<file path="src/rtl/latch_bank_sequencer_if.sv">
`timescale 1ns/1ps
// Host-side port of the latch bank sequencer: request/op/data in, busy/ack/err back.
interface latch_bank_sequencer_if #(
  parameter int WIDTH = 8
);
  logic             req;
  logic [1:0]       op;
  logic [WIDTH-1:0] wdata;
  logic             busy;
  logic             ack;
  logic             err;

  modport master (output req, op, wdata, input busy, ack, err);
  modport slave  (input req, op, wdata, output busy, ack, err);
endinterface

</file>
<file path="src/rtl/latch_bank_sequencer.sv">
`timescale 1ns/1ps
// Drives a bank of negative-gate D latches with async clear/preset using flop-shaped
// setup/pulse/hold windows, then compares the latch outputs against the expected value.
module latch_bank_sequencer #(
  parameter int WIDTH     = 8,
  parameter int SETUP_CYC = 1,
  parameter int PULSE_CYC = 2,
  parameter int HOLD_CYC  = 1
) (
  input  logic                  clk,
  input  logic                  reset_n,
  latch_bank_sequencer_if.slave host,
  input  logic [WIDTH-1:0]      latch_q,
  output logic [WIDTH-1:0]      lat_d,
  output logic                  lat_g,
  output logic                  lat_clr,
  output logic                  lat_pre
);
  // state | meaning
  // IDLE  | waiting for req, all controls inactive
  // SETUP | lat_d settling ahead of the control pulse
  // PULSE | gate, clear or preset asserted
  // HOLD  | controls released, lat_d still held
  // CHECK | one-cycle ack, latch_q compared against exp

  localparam logic [1:0] OP_WRITE  = 2'b00;
  localparam logic [1:0] OP_CLEAR  = 2'b01;
  localparam logic [1:0] OP_PRESET = 2'b10;
  localparam logic [1:0] OP_CHECK  = 2'b11;

  localparam int MAX_CYC = (SETUP_CYC > PULSE_CYC)
                         ? ((SETUP_CYC > HOLD_CYC) ? SETUP_CYC : HOLD_CYC)
                         : ((PULSE_CYC > HOLD_CYC) ? PULSE_CYC : HOLD_CYC);
  localparam int CW = (MAX_CYC > 2) ? $clog2(MAX_CYC) : 1;

  // Counter is loaded with N-1 and the window ends on terminal count zero.
  localparam logic [CW-1:0] SETUP_LD = CW'(SETUP_CYC - 1);
  localparam logic [CW-1:0] PULSE_LD = CW'(PULSE_CYC - 1);
  localparam logic [CW-1:0] HOLD_LD  = CW'(HOLD_CYC - 1);

  generate
    if ((SETUP_CYC < 1) || (PULSE_CYC < 1) || (HOLD_CYC < 1)) begin : g_bad_param
      $error("latch_bank_sequencer: SETUP_CYC, PULSE_CYC and HOLD_CYC must all be >= 1");
    end
  endgenerate

  typedef enum logic [2:0] {IDLE, SETUP, PULSE, HOLD, CHECK} state_t;

  state_t           state, state_nxt;
  logic [CW-1:0]    cnt, cnt_nxt;
  logic [1:0]       op_r;
  logic [WIDTH-1:0] exp_r;
  logic             busy_r, ack_r;
  logic             start;

  assign start = (state == IDLE) && host.req && (host.op != OP_CHECK);

  always_comb begin
    state_nxt = state;
    cnt_nxt   = cnt;
    case (state)
      IDLE: begin
        if (host.req) begin
          if (host.op == OP_CHECK) begin
            state_nxt = CHECK;
          end else begin
            state_nxt = SETUP;
            cnt_nxt   = SETUP_LD;
          end
        end
      end
      SETUP: begin
        if (cnt == '0) begin
          state_nxt = PULSE;
          cnt_nxt   = PULSE_LD;
        end else begin
          cnt_nxt = cnt - 1'b1;
        end
      end
      PULSE: begin
        if (cnt == '0) begin
          state_nxt = HOLD;
          cnt_nxt   = HOLD_LD;
        end else begin
          cnt_nxt = cnt - 1'b1;
        end
      end
      HOLD: begin
        if (cnt == '0) begin
          state_nxt = CHECK;
        end else begin
          cnt_nxt = cnt - 1'b1;
        end
      end
      CHECK:   state_nxt = IDLE;
      default: state_nxt = IDLE;
    endcase
  end

  // Controls are registered from the next state so every output pin is a flop.
  always_ff @(posedge clk or negedge reset_n) begin
    if (!reset_n) begin
      state   <= IDLE;
      cnt     <= '0;
      op_r    <= OP_WRITE;
      exp_r   <= '0;
      lat_d   <= '0;
      lat_g   <= 1'b1;
      lat_clr <= 1'b0;
      lat_pre <= 1'b0;
      busy_r  <= 1'b0;
      ack_r   <= 1'b0;
    end else begin
      state   <= state_nxt;
      cnt     <= cnt_nxt;
      busy_r  <= (state_nxt != IDLE);
      ack_r   <= (state_nxt == CHECK);
      lat_g   <= !((state_nxt == PULSE) && (op_r == OP_WRITE));
      lat_clr <= (state_nxt == PULSE) && (op_r == OP_CLEAR);
      lat_pre <= (state_nxt == PULSE) && (op_r == OP_PRESET);
      if (start) begin
        op_r <= host.op;
        case (host.op)
          OP_WRITE: begin
            lat_d <= host.wdata;
            exp_r <= host.wdata;
          end
          OP_CLEAR: exp_r <= '0;
          default:  exp_r <= '1;
        endcase
      end
    end
  end

  assign host.busy = busy_r;
  assign host.ack  = ack_r;
  assign host.err  = ack_r && (latch_q != exp_r);

endmodule

</file>
<file path="src/flat_wrapper.sv">
// flat-port wrapper written by rule: the top's interface ports become plain ports
module latch_bank_sequencer_flat 
#(
  parameter int WIDTH     = 8,
  parameter int SETUP_CYC = 1,
  parameter int PULSE_CYC = 2,
  parameter int HOLD_CYC  = 1
)
  (clk, reset_n, latch_q, lat_d, lat_g, lat_clr, lat_pre, host_req, host_op, host_wdata, host_busy, host_ack, host_err);
  latch_bank_sequencer_if #(.WIDTH(WIDTH)) host_i ();
  input  logic clk;
  input  logic reset_n;
  input  logic [WIDTH-1:0] latch_q;
  output logic [WIDTH-1:0] lat_d;
  output logic lat_g;
  output logic lat_clr;
  output logic lat_pre;
  input wire logic [$bits(host_i.req)-1:0] host_req;
  input wire logic [$bits(host_i.op)-1:0] host_op;
  input wire logic [$bits(host_i.wdata)-1:0] host_wdata;
  output wire logic [$bits(host_i.busy)-1:0] host_busy;
  output wire logic [$bits(host_i.ack)-1:0] host_ack;
  output wire logic [$bits(host_i.err)-1:0] host_err;
  assign host_i.req = host_req;
  assign host_i.op = host_op;
  assign host_i.wdata = host_wdata;
  assign host_busy = host_i.busy;
  assign host_ack = host_i.ack;
  assign host_err = host_i.err;
  latch_bank_sequencer #(.WIDTH(WIDTH), .SETUP_CYC(SETUP_CYC), .PULSE_CYC(PULSE_CYC), .HOLD_CYC(HOLD_CYC)) u_core (.clk(clk), .reset_n(reset_n), .host(host_i), .latch_q(latch_q), .lat_d(lat_d), .lat_g(lat_g), .lat_clr(lat_clr), .lat_pre(lat_pre));
endmodule
</file>
<file path="config.mk">
export PLATFORM = ihp-sg13g2
export DESIGN_NAME = latch_bank_sequencer_flat
export DESIGN_NICKNAME = d
export VERILOG_FILES = /design/src/rtl/latch_bank_sequencer_if.sv /design/src/rtl/latch_bank_sequencer.sv /design/src/flat_wrapper.sv
export SDC_FILE = /design/constraint.sdc
export NUM_CORES = 1
export LEC_CHECK = 0
export ABC_AREA = 1
export BUFFER_PORTS_ARGS = -buffer_cell sg13g2_buf_2
export CORE_MARGIN = 25
export CORE_UTILIZATION = 30
export CTS_BUF_LIST = sg13g2_buf_4 sg13g2_buf_8
export DETAILED_ROUTE_END_ITERATION = 12
export SLEW_MARGIN = 20
export SYNTH_ARGS = -nofsm -noshare
export SYNTH_HDL_FRONTEND = slang
export SYNTH_SLANG_ARGS = --single-unit
export TNS_END_PERCENT = 10
</file>
<file path="constraint.sdc">
create_clock -name clk -period 2.1 [get_ports clk]
set_clock_uncertainty 0.15 [all_clocks]
set_input_delay 0.525 -clock clk [delete_from_list [all_inputs] [get_ports clk]]
set_output_delay 0.525 -clock clk [all_outputs]
set_load 0.05 [all_outputs]
</file>
Word-level counts from Yosys, hierarchy flattened:

Cells that the tools add are included.

* register bits: 27
* input bits: 21
* output and inout port bits: 14
* logic and storage cells: 51

* $add $sub $neg: 1
* equality and inequality tests: 13
* mux-type cells: 12
* reduce and logical (&&, ||, !) cells: 15

Operators by type and width (number)
* one-hot mux 8 bit (2 select lines): 1
* 2-to-1 mux 3 bit: 5
* one-hot mux 3 bit (4 select lines): 1
* == test 3 x 2 -> 1 bit, second input constant: 3
* != test 8 bit: 1
* logical AND 1 bit: 6
* != test 2 bit, second input constant: 3
* nonzero test 3 bit: 2
* == test 2 x 1 -> 1 bit, second input constant: 2
* == test 2 bit, second input constant: 2
* logical NOT 2 bit: 2
* 2-to-1 mux 1 bit: 4
* == test 3 x 1 -> 1 bit, second input constant: 1
* == test 3 bit, second input constant: 1
* logical NOT 3 bit: 1
* one-hot mux 1 bit (3 select lines): 1
* AND reduction 3 bit: 1
* AND reduction 2 bit: 1
* OR reduction 2 bit: 1
* logical NOT 1 bit: 1
* subtractor 1 bit, second input constant: 1

Depth between registers and ports, before layout:

Gate-level depths: netlist of the first run.

* depth after elaboration: 7
* mapped depth: 7

Worst setup path before layout of the first run:

Ideal clock, no wire load.

* kind: input port to output port
* start point: input latch_q[1]
* end point: output host_err
* data arrival time: 1063 ps
* setup slack: 362 ps
* stages: 7
* path buffers: 0
* cell sequence: inv_1 nand2_1 o21ai_1 nor2_1 nand2_1 nor2_1 nor2b_1

* longest elaborated chain between the ends: 2

Ends and longest elaborated chain
* from (decl): line flat_wrapper.sv:13 `input logic [WIDTH-1:0] latch_q;`
* != test 8 bit: line latch_bank_sequencer.sv:137 `assign host.err = ack_r && (latch_q != exp_r);`
* logical AND 1 bit: line latch_bank_sequencer.sv:137
* to (decl): line flat_wrapper.sv:23 `output wire logic [$bits(host_i.err)-1:0] host_err;`

No other way between the ends.

Final worst setup path of the first run:

* start point: input latch_q[2]
* end point: output host_err

Same word-level chain as after synthesis.

==> results_dict.tcl, run 1 <==
set metrics [dict create \
    cp-end-kind "output port" \
    syn_inst 141 \
    die-width_um 135.9 \
    dp_hpwl_um 3493 \
    rsz0062_at_grt "false" \
    crit_path_max_incr_delay_ns 0.14 \
    grt_antenna_before_repair 0 \
    hp-class "reg2reg" \
    synth_seq_cells 26 \
    p_leak_nw 288.9 \
    clkSinkCount 26 \
    ant_nets 0 \
    rows 22 \
    ios 35 \
    cp-start-kind "primary input" \
    r2r_cells 6 \
    worst_pin_slew_ns 0.2137 \
    grt_start_max_net_pins 9 \
    drt-initial-drc-count 47 \
    whs_path_depth 1 \
    relSlewSlack 0.9148 \
    grtUsageTotal 0.03507 \
    viasPerCell 5.144 \
    routed_wl_um 4345 \
    yosys-top-cells-area "dfrbpq_1, nand2_1, inv_1, a22oi_1, nand2b_1" \
    critical_path_required_ns 1.42 \
    grt_overflow_total 0 \
    fin_tns_setup_ns 0 \
    ys_types 19 \
    hp-start "u_core.op_r[1]" \
    seq_area_frac_synth 0.5755 \
    wl_per_cell_um 23.24 \
    synth.top_cell.area_share 0.5755 \
    finalPower_mw 1.778 \
    final_nets 208 \
    post_cts_resized 0 \
    portBuffers 34 \
    crit_chain "buf_2 > xor2_1 > nor2_1 > nand2_1 > nor2_1 > nor2b_1 > buf_2" \
    post_dp_cell_area_um2 2542 \
    syn_nets 162 \
    synthMostInstantiatedCell "nand2_1" \
    fp.dieH_um 135.9 \
    irDropWorstVdd_v 0.009425 \
    critPathMaxFanout 1 \
    drv_fanout 0 \
    diodes 0 \
    cts_buffers 5 \
    dieArea_um2 18470 \
    synth.avg_cell_area_um2 15.70 \
    setup_viol 0 \
    status "finished, final reports clean" \
    yosysTopAreaCell "dfrbpq_1" \
    cts.clk_slew.worst_paths_ns 0.05 \
    cts_tree "built" \
    synth_area_um2 2214 \
    powerDensity_nw_per_um2 677.1 \
    design_area_um2 2625 \
    reg2reg_to "u_core.lat_d[0]" \
    worstSetupPathType "in2out" \
    finalCriticalPeriod_ns 1.810 \
    synth_common_cells "nand2_1, dfrbpq_1, inv_1" \
    worstPathArrival_ns 1.14 \
    htreeDepth 2 \
    ctsHoldBuffers 0 \
    area_growth_pct 18.61 \
    maxCapViolations 0 \
    place_congestion 0.4662 \
    cts_setup_buffers 0 \
    holdPathEnd "u_core.lat_clr" \
    taps 0 \
    vias 962 \
    grt_pass1_vias 1075 \
    ys.flop_type "dfrbpq_1" \
    cp_slowest_cell "buf_2" \
    cts-root-buf "buf_4" \
    core_um2 7105 \
    clock_latency_ns 0.19 \
    drtPass1Iterations 3 \
    initial_core_util 0.3115 \
    hold_viol 0 \
    clock_path_buffers 2 \
    reg2reg_from "u_core.host.ack" \
    reg2reg_slack_ns 0.90 \
    drv_slew 0 \
    drive_gt1_frac 0.2299 \
    finalCritPeriodShare 0.8621 \
    drcViolationCount 0 \
    max_freq_ghz 0.5524 \
    final_util 0.3695 \
    yosys_warnings 1 \
    fill_cells 479 \
    grt_pass1_wl_um 6868 \
]
-- power by group --
part | switching [mW] | internal [mW] | total (mW)
logic | 0.373 | 0.190 | 0.564
registers | 0.0740 | 0.946 | 1.02
clock network | 0.103 | 0.0909 | 0.194
total | 0.550 | 1.23 | 1.78
-- flip-flops by register name, summed over array words and instances, names as in the netlist --
name,count
u_core.lat_pre,1
u_core.lat_d,8
u_core.exp_r,8
u_core.cnt,1
u_core.host.busy,1
u_core.host.ack,1
u_core.op_r,2
u_core.lat_g,1
u_core.state,2
u_core.lat_clr,1
-- stage by stage --
stage               setup WS [ns]  hold slack (ns)  std cells
floorplan                  0.3615          0.09884        141
finish                     0.2896           0.1273        187
detailed placement         0.2677           0.1116        180
CTS                        0.2655           0.1292        187
global route               0.1983           0.1436        187
global placement           0.2670           0.1046        180
-- layout make-up --
type / instances / area (µm²) / share of cell area
clock buffer: 5 / 72.58 / 0.02764
clock inverter: 2 / 10.89 / 0.004147
inverter: 21 / 114.3 / 0.04354
multi-input combinational: 91 / 787.5 / 0.2999
sequential: 26 / 1274 / 0.4851
timing repair buffer: 42 / 366.5 / 0.1396
-- critical path, delay by kind of cell --
family / cells / cell delay [ns]
AND/OR/NAND/NOR: 4 / 0.31
XOR/XNOR: 1 / 0.10
buffers and inverters: 2 / 0.20
-- per-layer routing --
| metal | vias up | part of all wire | track usage | routed length (µm) |
|---|---|---|---|---|
| Metal2 | 401 | 0.56 | 0.08880 | 2430 |
| Metal3 | 8 | 0.43 | 0.05538 | 1889 |
| Metal1 | 553 | - | - | - |
| Metal4 | 0 | 0.0058 | 0 | 25 |
| Metal5 | - | 0 | 0 | 0 |
-- layout by cell type, fill, tap and decap left out, types with 2 or more instances in the layout --
cell	count
dfrbpq_1	26
buf_2	34
nor2_1	8
nand2_1	40
xor2_1	3
a22oi_1	9
nor3_1	4
buf_4	5
nand2b_1	9
a21oi_1	4
nand2_2	2
inv_1	23
o21ai_1	6
buf_1	8
-- worst max-delay path by stage --
| stage | startpoint | to | slack [ns] |
|---|---|---|---|
| after floorplan | latch_q[1] | host_err | 0.36 |
| after global placement | latch_q[2] | host_err | 0.27 |
| after detailed placement | latch_q[2] | host_err | 0.27 |
| after CTS | latch_q[2] | host_err | 0.27 |
| after global routing | latch_q[7] | host_err | 0.20 |
| final | latch_q[2] | host_err | 0.29 |
-- cell families after synthesis --
group | Yosys count | share of synthesized area
flops | 26 | 0.5755
buf+inv | 24 | 0.06886
compound gates | 19 | 0.08511
simple gates | 69 | 0.2509
xor+xnor | 3 | 0.01968
No activity file was read; power rests on OpenSTA's default activity.
==> inputs of run 2 (changes only) <==
clock period = 2.3 ns   (was 2.1 ns; I/O delays follow)
==> run 2 against run 1 <==
Via count grew 2.9%. Register-to-register slack gained 0.06 ns. Wire length grew 0.35%. Largest power group unchanged. Highest routed layer unchanged.
==> results_dict.tcl, run 2 (same netlist as run 1, synthesis figures left out) <==
set metrics [dict create \
    status "finished, final reports clean" \
    drv_fanout 0 \
    final_nets 208 \
    post_dp_cell_area_um2 2542 \
    cp-start-kind "primary input" \
    mostFrequentLayoutCell "nand2_1" \
    drt-initial-drc-count 29 \
    htreeDepth 2 \
    power.internal_mw 1.120 \
    clkSinkCount 26 \
    clock_path_buffers 2 \
    maxCapViolations 0 \
    drtPass1Iterations 4 \
    grt_pass1_vias 1083 \
    rows 22 \
    crit_chain "buf_2 > xor2_1 > nor2_1 > nand2_1 > nor2_1 > nor2b_1 > buf_2" \
    area_growth_pct 18.61 \
    grtUsageTotal 0.03469 \
    grt_pass1_wl_um 6818 \
    setup_viol 0 \
    vias 990 \
    portBuffers 34 \
    dp.cells 180 \
    fp.dieH_um 135.9 \
    final_util 0.3695 \
    fin_cells 187 \
    cts_tree "built" \
    cts_buffers 5 \
    worstPathArrival_ns 1.20 \
    hp-class "reg2reg" \
    fill_cells 482 \
    clock_latency_ns 0.20 \
    rsz0062_at_grt "false" \
    dieArea_um2 18470 \
    design_area_um2 2625 \
    clkPwrFrac 0.110 \
    crit_path_max_incr_delay_ns 0.14 \
    routed_wl_um 4360 \
    viasPerCell 5.294 \
    switching_share 0.3119 \
    fin_tns_setup_ns 0 \
    p_leak_nw 286.9 \
    drcViolationCount 0 \
    hold_viol 0 \
    drv_slew 0 \
    critPathMaxFanout 1 \
    ios 35 \
    p_sw_mw 0.5079 \
    wl_per_cell_um 23.32 \
    initial_core_util 0.3115 \
    worst_pin_slew_ns 0.2178 \
    ctsHoldBuffers 0 \
    grt_overflow_total 0 \
    cts-root-buf "buf_4" \
    finalCritPeriodShare 0.8387 \
    dp_slack_ns 0.3581 \
    fin_hold_ws_ns 0.1226 \
    fin_ws_ns 0.3709 \
    die-width_um 135.9 \
    reg_top3 "u_core.exp_r (8), u_core.lat_d (8)" \
    worstSetupPathType "in2out" \
    core_um2 7105 \
    powerDensity_nw_per_um2 620.3 \
    cts_setup_buffers 0 \
    critical_path_required_ns 1.57 \
    post_cts_resized 0 \
    irDropWorstVdd_v 0.003241 \
    relSlewSlack 0.9131 \
    p_comb_frac 0.319 \
    grt_start_max_net_pins 9 \
    cts.clk_slew.worst_paths_ns 0.04 \
    worstPathBufferInverterCount 2 \
    finalCriticalPeriod_ns 1.929 \
    diodes 0 \
    max_freq_ghz 0.5184 \
    cp_slowest_cell "buf_2" \
    dp_hpwl_um 3473 \
    drive_gt1_frac 0.2299 \
    taps 0 \
    ant_nets 0 \
    p_seq_frac 0.571 \
    grt_antenna_before_repair 0 \
    finalPower_mw 1.629 \
    cp-end-kind "output port" \
    place_congestion 0.4663 \
    final_cell_mix "nand2_1, buf_2, dfrbpq_1" \
    crit_family "simple AND/OR/NAND/NOR gates" \
]
[run 2: cell counts in the layout (fill, tap and decap cells not counted)]
No cell type changed its count.
[run 2: area by class of cell]
| type | count | area (µm²) | share of cell area |
|---|---|---|---|
| Clock buffer | 5 | 72.58 | 0.02764 |
| Clock inverter | 2 | 10.89 | 0.004147 |
| Inverter | 21 | 114.3 | 0.04354 |
| Multi-Input combinational cell | 91 | 787.5 | 0.2999 |
| Sequential cell | 26 | 1274 | 0.4851 |
| Timing Repair Buffer | 42 | 366.5 | 0.1396 |
[run 2: metal layers]
metal | vias to the layer above | global-route usage | routed length [µm]
Metal2 | 432 | 0.08830 | 2447
Metal5 | - | 0 | 0
Metal4 | 0 | 0 | 13
Metal1 | 556 | - | -
Metal3 | 2 | 0.05440 | 1899
[run 2: power groups by stage]
stage / clock, mW / sequential, mW / combinational [mW]
2_1_floorplan: 0 / 1.06 / 0.242
3_3_place_gp: 0 / 0.938 / 0.522
3_5_place_dp: 0 / 0.939 / 0.527
4_1_cts: 0.187 / 0.932 / 0.529
5_1_grt: 0.199 / 0.947 / 0.576
6_report: 0.180 / 0.930 / 0.519
[run 2: worst reg2reg max path: cells and delay by family (launching register included)]
kind | cells | stage delay, ns
buffers and inverters | 1 | 0.19
AND/OR/NAND/NOR | 6 | 0.66
flip-flops | 1 | 0.24
[run 2: final timing paths]
| kind | end | cells past startpoint | startpoint | slack (ns) |
|---|---|---|---|---|
| hold reg to reg | u_core.lat_g | 1 | u_core.op_r[1] | 0.12 |
| min in group asynchronous | u_core.lat_d[7] | 1 | reset_n | 0.47 |
| setup / recovery | host_err | 7 | latch_q[2] | 0.37 |
| max in group asynchronous | u_core.lat_d[3] | 2 | reset_n | 1.24 |
| setup reg to reg | u_core.lat_d[1] | 7 | u_core.host.ack | 0.96 |
| hold / removal | u_core.lat_g | 1 | u_core.op_r[1] | 0.12 |
==> inputs of run 3 (changes only) <==
clock period = 1.7 ns   (was 2.3 ns; I/O delays follow)
==> run 3 against run 2 <==
Final cell count unchanged. Sequential share of layout area unchanged. Power up 35%. Wire length down 0.96%. Non-clock buffer count unchanged. Die area unchanged. Setup slack worse by 0.28 ns. Critical path depth unchanged. Critical endpoint unchanged. Largest power group unchanged. Highest routed layer unchanged.
==> results_dict.tcl, run 3 (same netlist as run 1, synthesis figures left out) <==
set metrics [dict create \
    status "finished, final reports clean" \
    taps 0 \
    fin_tns_setup_ns 0 \
    final_nets 208 \
    rsz0062_at_grt "false" \
    max_freq_ghz 0.6212 \
    fin_cells 187 \
    p_leak_nw 290.1 \
    hold_viol 0 \
    final_cell_mix "nand2_1, buf_2, dfrbpq_1" \
    wl_per_cell_um 23.09 \
    reg2reg_from "u_core.host.ack" \
    cp-end-kind "output port" \
    drive_gt1_frac 0.2299 \
    core_um2 7105 \
    vias 992 \
    dp_hpwl_um 3424 \
    dp.cells 180 \
    initial_core_util 0.3115 \
    hp-start "u_core.op_r[1]" \
    dieArea_um2 18470 \
    worstSetupPathType "in2out" \
    htreeDepth 2 \
    place_congestion 0.4659 \
    mostFrequentLayoutCell "nand2_1" \
    grt_pass1_wl_um 6444 \
    grt_pass1_vias 1013 \
    portBuffers 34 \
    rows 22 \
    drv_slew 0 \
    viasPerCell 5.305 \
    reg_top3 "u_core.exp_r (8), u_core.lat_d (8)" \
    grt_start_max_net_pins 9 \
    fin_hold_ws_ns 0.1200 \
    cp-start-kind "primary input" \
    area_growth_pct 18.61 \
    cts_tree "built" \
    drcViolationCount 0 \
    clock_latency_ns 0.20 \
    worst_pin_slew_ns 0.2290 \
    worstPathArrival_ns 1.03 \
    hp-class "reg2reg" \
    cts.clk_slew.worst_paths_ns 0.05 \
    clkPwrFrac 0.110 \
    drv_fanout 0 \
    crit_path_start "latch_q[2]" \
    critical_path_required_ns 1.12 \
    clock_path_buffers 2 \
    grt_antenna_before_repair 0 \
    routed_wl_um 4318 \
    cts_setup_buffers 0 \
    maxCapViolations 0 \
    irDropWorstVdd_v 0.006886 \
    drtPass1Iterations 4 \
    drt-initial-drc-count 25 \
    setup_viol 0 \
    grtUsageTotal 0.03369 \
    switching_share 0.3100 \
    cts_buffers 5 \
    grt_overflow_total 0 \
    power.internal_mw 1.515 \
    p_comb_frac 0.317 \
    finalCritPeriodShare 0.9469 \
    ctsHoldBuffers 0 \
    critPathMaxFanout 1 \
    fp.dieH_um 135.9 \
    p_sw_mw 0.6804 \
    die-width_um 135.9 \
    clkSinkCount 26 \
    p_seq_frac 0.573 \
    finalCriticalPeriod_ns 1.610 \
    diodes 0 \
    powerDensity_nw_per_um2 836.1 \
    post_cts_resized 0 \
    relSlewSlack 0.9087 \
    ant_nets 0 \
    cts-root-buf "buf_4" \
    ios 35 \
]
-- run 3: area by class of cell --
type,instances,area (µm²)
Sequential cell,26,1274
Timing Repair Buffer,42,366.5
Inverter,21,114.3
Fill cell,467,4480
Multi-Input combinational cell,91,787.5
Clock buffer,5,72.58
Clock inverter,2,10.89
-- run 3: final timing paths --
| kind | slack, ns | to | cells past startpoint |
|---|---|---|---|
| max | 0.09 | host_err | 7 |
| min | 0.12 | u_core.lat_g | 1 |
| max reg2reg | 0.37 | u_core.lat_d[5] | 6 |
| min reg2reg | 0.12 | u_core.lat_g | 1 |
| max in group asynchronous | 0.81 | u_core.exp_r[4] | 2 |
| min in group asynchronous | 0.29 | u_core.lat_d[7] | 1 |
-- run 3: per-stage QoR --
| stage | setup WS [ns] | utilization | power, mW | area (µm²) |
|---|---|---|---|---|
| final | 0.09023 | 0.3695 | 2.195 | 2625 |
| after global routing | 0.02145 | 0.3695 | 2.329 | 2625 |
| after CTS | 0.07302 | 0.3695 | 2.222 | 2625 |
| after detailed placement | 0.07468 | 0.3578 | 1.977 | 2542 |
| after global placement | 0.07102 | 0.3578 | 1.973 | 2542 |
| after floorplan | 0.1615 | - | 1.767 | 2214 |
-- run 3: critical path, stage by stage --
cell,delay (ns)
buf_2,0.06
xor2_1,0.10
nor2_1,0.08
nand2_1,0.06
nor2_1,0.12
nor2b_1,0.05
buf_2,0.14
-- run 3: power groups by stage --
stage	Clock (mW)	Combinational, mW	Sequential, mW
final	0.241	0.696	1.26
after global routing	0.276	0.775	1.28
after CTS	0.251	0.711	1.26
after detailed placement	0	0.707	1.27
after global placement	0	0.704	1.27
after floorplan	0	0.327	1.44
-- run 3: routing by layer --
| metal | routed length [µm] | GRT usage | vias to the layer above |
|---|---|---|---|
| Metal5 | 0 | 0 | - |
| Metal2 | 2300 | 0.08092 | 430 |
| Metal3 | 1962 | 0.05656 | 10 |
| Metal4 | 54 | 0 | 0 |
| Metal1 | - | - | 552 |
